File: src/rtl/muldiv_pkg.sv
// muldiv_pkg: FSM state encoding and RV M-extension func3 codes shared by the muldiv unit.
package muldiv_pkg;

  typedef enum logic [2:0] {
    IDLE = 3'd0,
    PREP = 3'd1,
    CALC = 3'd2,
    FIX  = 3'd3,
    DONE = 3'd4
  } state_e;

  localparam logic [2:0] OP_MUL    = 3'd0;
  localparam logic [2:0] OP_MULH   = 3'd1;
  localparam logic [2:0] OP_MULHSU = 3'd2;
  localparam logic [2:0] OP_MULHU  = 3'd3;
  localparam logic [2:0] OP_DIV    = 3'd4;
  localparam logic [2:0] OP_DIVU   = 3'd5;
  localparam logic [2:0] OP_REM    = 3'd6;
  localparam logic [2:0] OP_REMU   = 3'd7;

endpackage

File: src/rtl/div_step.sv
// div_step: one combinational restoring-divide iteration on unsigned magnitudes.
module div_step #(
  parameter int W = 64
) (
  input  logic [W-1:0] rem_cur,
  input  logic         shift_bit,
  input  logic [W-1:0] divisor,
  output logic [W-1:0] rem_next,
  output logic         q_bit
);

  logic [W:0] shifted;
  logic [W:0] diff;

  // rem_cur < divisor, so the borrow bit alone decides whether the subtract fits.
  always_comb begin
    shifted  = {rem_cur, shift_bit};
    diff     = shifted - {1'b0, divisor};
    q_bit    = ~diff[W];
    rem_next = q_bit ? diff[W-1:0] : shifted[W-1:0];
  end

endmodule

File: src/rtl/muldiv_unit.sv
// muldiv_unit: RV64 M-extension multiply/divide, radix-2 iterative via IDLE/PREP/CALC/FIX/DONE.
// Optional macro MULDIV_FAST_MUL_EN: multiplies use a single-cycle multiplier (PREP -> DONE).
// Handshake: i_start is accepted only while o_busy is low (IDLE or DONE) and i_kill is low;
// o_done pulses for one cycle with o_result/o_rd_addr, which then hold until the next o_done.
module muldiv_unit
  import muldiv_pkg::*;
#(
  parameter int DATA_WIDTH = 64,
  parameter int REG_ADDR_W = 5
) (
  input  logic                  i_clk,
  input  logic                  i_srst,
  input  logic                  i_start,
  input  logic [2:0]            i_func3,
  input  logic                  i_word,
  input  logic [DATA_WIDTH-1:0] i_src_1,
  input  logic [DATA_WIDTH-1:0] i_src_2,
  input  logic [REG_ADDR_W-1:0] i_rd_addr,
  input  logic                  i_kill,
  output logic                  o_busy,
  output logic                  o_done,
  output logic [DATA_WIDTH-1:0] o_result,
  output logic [REG_ADDR_W-1:0] o_rd_addr
);

  localparam int W  = DATA_WIDTH;
  localparam int CW = $clog2(W);

  state_e                state, state_nxt;
  logic [CW-1:0]         cnt, last_cnt;
  logic [2:0]            op_q;
  logic                  word_q, neg_q;
  logic [REG_ADDR_W-1:0] rd_q;
  logic [W-1:0]          src1_q, src2_q, mpl_q, rem_q, quo_q, dsr_q;
  logic [2*W-1:0]        acc_q, mcd_q;

  logic                  accept, sgn1, sgn2, neg1, neg2, neg_prep, special, fast_mul, q_bit;
  logic [W-1:0]          ext1, ext2, abs1, abs2, min_neg, special_val, rem_nxt, prep_res, fix_res;

  function automatic logic [W-1:0] sext32(input logic [31:0] v);
    logic signed [31:0] s;
    s = v;
    return W'(s);
  endfunction

  // Sign-correct a double-width value, pick the half the op wants, then apply *W sign extension.
  function automatic logic [W-1:0] pick(input logic [2:0] op, input logic word, input logic neg,
                                        input logic [2*W-1:0] v);
    logic [2*W-1:0] s;
    logic [W-1:0]   r;
    s = neg ? -v : v;
    r = (op == OP_MUL || op[2]) ? s[W-1:0] : s[2*W-1:W];
    return word ? sext32(r[31:0]) : r;
  endfunction

  always_comb begin
    sgn1 = (op_q == OP_MULH) || (op_q == OP_MULHSU) || (op_q == OP_DIV) || (op_q == OP_REM);
    sgn2 = (op_q == OP_MULH) || (op_q == OP_DIV) || (op_q == OP_REM);
    ext1 = src1_q;
    ext2 = src2_q;
    if (word_q) begin
      ext1 = sgn1 ? sext32(src1_q[31:0]) : W'(src1_q[31:0]);
      ext2 = sgn2 ? sext32(src2_q[31:0]) : W'(src2_q[31:0]);
    end
    neg1     = sgn1 & ext1[W-1];
    neg2     = sgn2 & ext2[W-1];
    abs1     = neg1 ? -ext1 : ext1;
    abs2     = neg2 ? -ext2 : ext2;
    neg_prep = (op_q == OP_REM) ? neg1 : (neg1 ^ neg2);
    min_neg  = word_q ? ~W'(32'h7fff_ffff) : {1'b1, {(W-1){1'b0}}};

    special     = 1'b0;
    special_val = '0;
    if (op_q[2] && ext2 == '0) begin
      special     = 1'b1;
      special_val = op_q[1] ? ext1 : '1;
    end else if ((op_q == OP_DIV || op_q == OP_REM) && ext1 == min_neg && ext2 == '1) begin
      special     = 1'b1;
      special_val = op_q[1] ? '0 : ext1;
    end
  end

  assign fix_res  = pick(op_q, word_q, neg_q,
                         op_q[2] ? {{W{1'b0}}, (op_q[1] ? rem_q : quo_q)} : acc_q);
  assign last_cnt = word_q ? CW'(31) : CW'(W - 1);
  assign accept   = i_start & ~i_kill & ((state == IDLE) | (state == DONE));
  assign o_busy   = (state == PREP) || (state == CALC) || (state == FIX);
  assign o_done   = (state == DONE);

`ifdef MULDIV_FAST_MUL_EN
  assign fast_mul = ~op_q[2];
  assign prep_res = special ? pick(op_q, word_q, 1'b0, {{W{1'b0}}, special_val})
                            : pick(op_q, word_q, neg_prep,
                                   {{W{1'b0}}, abs1} * {{W{1'b0}}, abs2});
`else
  assign fast_mul = 1'b0;
  assign prep_res = pick(op_q, word_q, 1'b0, {{W{1'b0}}, special_val});
`endif

  div_step #(.W(W)) u_div_step (
    .rem_cur  (rem_q),
    .shift_bit(quo_q[W-1]),
    .divisor  (dsr_q),
    .rem_next (rem_nxt),
    .q_bit    (q_bit)
  );

  always_comb begin
    state_nxt = state;
    case (state)
      IDLE, DONE: state_nxt = accept ? PREP : IDLE;
      PREP:       state_nxt = (special || fast_mul) ? DONE : CALC;
      CALC:       if (cnt == last_cnt) state_nxt = FIX;
      FIX:        state_nxt = DONE;
      default:    state_nxt = IDLE;
    endcase
    if (i_kill) state_nxt = IDLE;
  end

  always_ff @(posedge i_clk) begin
    if (i_srst) begin
      state     <= IDLE;
      cnt       <= '0;
      o_result  <= '0;
      o_rd_addr <= '0;
    end else begin
      state <= state_nxt;
      if (state == PREP) cnt <= '0;
      else if (state == CALC) cnt <= cnt + 1'b1;
      if (state_nxt == DONE) begin
        o_result  <= (state == FIX) ? fix_res : prep_res;
        o_rd_addr <= rd_q;
      end
    end
  end

  // Datapath registers carry no reset; they are always reloaded before being read.
  always_ff @(posedge i_clk) begin
    if (accept) begin
      op_q   <= i_func3;
      word_q <= i_word && (W == 64) && (i_func3 == OP_MUL || i_func3[2]);
      src1_q <= i_src_1;
      src2_q <= i_src_2;
      rd_q   <= i_rd_addr;
    end
    if (state == PREP) begin
      neg_q <= neg_prep;
      acc_q <= '0;
      mcd_q <= {{W{1'b0}}, abs1};
      mpl_q <= abs2;
      rem_q <= '0;
      dsr_q <= abs2;
      quo_q <= word_q ? (abs1 << 32) : abs1;
    end
    if (state == CALC) begin
      if (mpl_q[0]) acc_q <= acc_q + mcd_q;
      mcd_q <= mcd_q << 1;
      mpl_q <= mpl_q >> 1;
      rem_q <= rem_nxt;
      quo_q <= {quo_q[W-2:0], q_bit};
    end
  end

endmodule

File: config.mk
export PLATFORM = ihp-sg13g2
export DESIGN_NAME = muldiv_unit
export DESIGN_NICKNAME = d
export VERILOG_FILES = /design/src/rtl/muldiv_pkg.sv /design/src/rtl/div_step.sv /design/src/rtl/muldiv_unit.sv
export SDC_FILE = /design/constraint.sdc
export NUM_CORES = 2
export LEC_CHECK = 0
export BUFFER_PORTS_ARGS = -buffer_cell sg13g2_buf_2
export CELL_PAD_IN_SITES_DETAIL_PLACEMENT = 1
export CELL_PAD_IN_SITES_GLOBAL_PLACEMENT = 1
export CORE_MARGIN = 25
export CORE_UTILIZATION = 50
export CTS_BUF_LIST = sg13g2_buf_2 sg13g2_buf_4 sg13g2_buf_8
export DETAILED_ROUTE_END_ITERATION = 10
export HOLD_SLACK_MARGIN = 0.02
export PLACE_DENSITY = 0.93
export SYNTH_ARGS = -nofsm -noshare
export SYNTH_HDL_FRONTEND = slang
export SYNTH_SLANG_ARGS = --single-unit
export TNS_END_PERCENT = 1
File: constraint.sdc
create_clock -name i_clk -period 4.71 [get_ports i_clk]
set_input_delay 0.2355 -clock i_clk [delete_from_list [all_inputs] [get_ports i_clk]]
set_output_delay 0.2355 -clock i_clk [all_outputs]
set_load 0.02 [all_outputs]
==> results.py <==
metrics = {
    "min_path": {
        "worstHoldPathCells": 3,
        "min_path_type": "in -> reg",
        "hold_path_end": "word_q",
        "min-delay-start": "i_func3[2]",
    },
    "worst_setup_path": {
        "slowest_stage": "nand3b_1",
        "reg2reg_to": "quo_q[59]",
        "worstSetupPathType": "reg -> reg",
        "crit_path_max_fanout": 7,
        "endpoint_kind": "flop",
        "r2r_cells": 23,
        "cp_num_buf_inv": 0,
        "cp.arrival_ns": 5.04,
        "path_cells": "or4_1 > nor3_2 > nand3b_1 > or3_1 > or4_1 > nor4_1 > nand2b_1 > nor3_2 > nand2_2 > nor3_2 > nand3b_1 > nor2_2 > nand2b_1 > nor2_2 > o21ai_1 > a21oi_2 > nand2_1 > nor3_1 > nor2_1 > xnor2_1 > nand2_1 > a22oi_1 > a21oi_1",
        "rrSetupSlack_ns": -0.02,
        "crit_required_ns": 5.02,
        "cp-start-kind": "flop",
        "cp_common_cell": "nor3_2",
        "r2r_start": "src1_q[0]",
        "critPathMaxStageDelay_ns": 0.39,
        "cp_top_family": "simple AND/OR/NAND/NOR gates",
    },
    "floorplan": {
        "taps": 0,
        "design.die.area_um2": 244600,
        "fp.dieW_um": 494.6,
        "start_util_pct": 50.33,
        "design.core.area_um2": 196400,
        "rows": 117,
        "die_height_um": 494.6,
        "io_pins": 212,
    },
    "routing": {
        "wirelength_um": 326800,
        "drc": 0,
        "drt_pass1_iterations": 7,
        "vias": 58970,
        "vias_per_cell": 7.159,
        "antenna_left": 0,
        "drt_iter0_markers": 5987,
        "drt-wirelength-per-cell_um": 39.68,
    },
    "layout": {
        "seq_area_um2": 35660,
        "insertedDiodeCount": 0,
        "layout_common_cells": "936 x o21ai_1, 769 x nand2_1, 728 x dfrbpq_1, 728 x tiehi, 627 x buf_1",
        "nets": 8368,
        "multi_input_area_um2": 53080,
        "final_cells": 8237,
        "final_common_cell": "o21ai_1",
        "area_delta_synth_final_pct": 9.396,
        "drive_gt1_share_pct": 4.856,
        "fill_cells": 14110,
    },
    "power_and_ir_drop": {
        "irDropWorstVdd_uv": 4614,
        "p_leak_nw": 5083,
        "p_per_area_nw_per_um2": 192.6,
    },
    "timing": {
        "drv_fanout": 1,
        "maxSlewViolCount": 0,
        "max_slew.worst_pin.slew_ns": 0.6672,
        "setup_ws_ns": -0.02297,
        "finalSetupViolCount": 3,
        "min_period_ns": 4.733,
        "finalClockSkew_ns": 0.04598,
        "period_share_pct": 100.5,
        "slew_headroom_pct": 73.39,
        "finalHoldViolCount": 0,
        "rsz0062_at_grt": "true",
        "fmax_ghz": 0.2113,
        "whs_ns": 0.1171,
    },
    "clock_network": {
        "cts.htree.levels": 4,
        "clockRootBuffer": "buf_8",
        "cts_buffers": 110,
        "clk_pin_slew_ns": 0.04,
        "clock_sinks": 728,
        "cts_buffer_depth": 3,
        "tritoncts": "done",
        "clock_latency_ns": 0.45,
    },
    "global_routing": {
        "grtUsagemetal4_pct": 3.650,
        "gr-total-overflow": 0,
        "grt_util_metal2_pct": 39.43,
        "grt_pass1_wl_um": 455000,
        "grt_use_metal3_pct": 23.29,
        "grt_max_degree": 17,
        "grt-busiest-layer": "Metal2",
        "first_global_vias": 55910,
        "grtUsageTotal_pct": 16.15,
        "antenna_found_initial": 0,
    },
    "placement": {
        "place_inst": 7968,
        "dp_hpwl_um": 238600,
        "portBuffers": 211,
        "routabilityCongestion": 0.6063,
    },
    "logic_synthesis": {
        "synth_flop_cell": "dfrbpq_1",
        "ys_seq_area_share_pct": 36.09,
        "avgSynthCellArea_um2": 13.42,
        "synthCells": 7364,
        "synth_cell_types": 38,
        "ys_warn_count": 1,
        "syn-cell-area_um2": 98820,
        "synth_seq_cells": 728,
    },
    "run": {
        "max_cap_viol_count": 0,
    },
    "outcome": {
        "status": "complete, but fails checks",
        "violations": "max-fanout violations, negative setup slack",
    },
}
[metal layers]
metal   up-vias  routed length (µm)
Metal1    26190                   -
Metal2    28180              151600
Metal5        -                2153
Metal3     4356              128900
Metal4      244               44220
[kinds of logic (layout without fill, tap and decap cells)]
group,Yosys count,after routing,share of synthesized area [%]
XOR/XNOR,603,603,8.858
other,1,728,0.007345
buffers and inverters,1403,1549,10.22
AND/OR/NAND/NOR,2359,2359,20.21
flip-flops,728,728,36.09
multiplexers,217,217,3.985
AO/OA/AOI/OAI,2053,2053,20.63
[timing repair]
action	in CTS	in global routing
hold endpoints to repair	136	0
setup buffers	0	10
setup endpoints to repair	0	97
hold buffers	137	0
gates resized for setup	0	9
[through the flow]
step	total power, mW	util, %	TNS, ns	setup WS (ns)	area, µm²
2_1_floorplan	14.67	-	0	0.9210	104100
3_3_place_gp	16.21	52.45	0	0.3621	103000
3_5_place_dp	16.55	52.45	0	0.1337	103000
4_1_cts	20.06	54.98	0	0.03976	108000
5_1_grt	21.44	55.06	-8.474	-0.2362	108100
6_report	20.83	55.06	-0.05092	-0.02297	108100
[registers in the layout (all words and copies together), names as in the netlist]
signal     count
word_q         1
state          3
quo_q         64
neg_q          1
op_q           3
o_rd_addr      5
mcd_q        128
src1_q        64
acc_q        128
dsr_q         64
mpl_q         64
rem_q         64
src2_q        64
o_result      64
cnt            6
rd_q           5
[synthesized netlist by cell type, types with 49 or more instances]
| master | n | area, µm² |
|---|---|---|
| o21ai_1 | 936 | 8491 |
| buf_1 | 882 | 6401 |
| nand2_1 | 769 | 5581 |
| dfrbpq_1 | 728 | 35660 |
| nor2_1 | 514 | 3730 |
| a21oi_1 | 502 | 4554 |
| inv_1 | 427 | 2324 |
| xnor2_1 | 401 | 5821 |
| a22oi_1 | 355 | 3851 |
| mux2_1 | 217 | 3937 |
| xor2_1 | 202 | 2932 |
| nor3_1 | 184 | 1669 |
| nand3_1 | 160 | 1452 |
| a21o_1 | 156 | 1981 |
| nor2b_1 | 144 | 1306 |
| nand2b_1 | 127 | 1152 |
| and2_1 | 105 | 952.6 |
| a221oi_1 | 91 | 1321 |
| or2_1 | 89 | 807.4 |
| nand4_1 | 55 | 598.8 |
| nor4_1 | 55 | 598.8 |
| buf_2 | 49 | 444.5 |
[power breakdown]
part,switching (mW),internal (mW)
Combinational,3.96,2.19
Sequential,1.19,9.86
Clock,1.84,1.78
[how the worst max path moves through the flow]
stage                   start      endpoint  cells past startpoint
floorplan             op_q[1]  o_result[59]                     33
global placement    src2_q[0]  o_result[27]                     23
detailed placement  src2_q[0]  o_result[27]                     23
CTS                 src2_q[0]  o_result[27]                     23
global route        src2_q[0]  o_result[50]                     25
finish              src1_q[0]     quo_q[59]                     23
[final cells by class]
cell class,instances,area share [%]
timing repair buffer,999,8.338
multi-input combinational,5232,49.10
sequential,728,32.99
clock inverter,9,0.06042
inverter,428,2.162
clock buffer,113,2.465
tie,728,4.887
[worst register-to-register path, stage delays in order, from the launching register on]
cell      delay (ns)
dfrbpq_1        0.30
or4_1           0.31
nor3_2          0.15
nand3b_1        0.19
or3_1           0.22
or4_1           0.24
nor4_1          0.26
nand2b_1        0.21
nor3_2          0.14
nand2_2         0.10
nor3_2          0.15
nand3b_1        0.39
nor2_2          0.20
nand2b_1        0.15
nor2_2          0.09
o21ai_1         0.17
a21oi_2         0.24
nand2_1         0.19
nor3_1          0.15
nor2_1          0.09
xnor2_1         0.28
nand2_1         0.14
a22oi_1         0.13
a21oi_1         0.10
No activity file was read; power rests on OpenSTA's default activity.
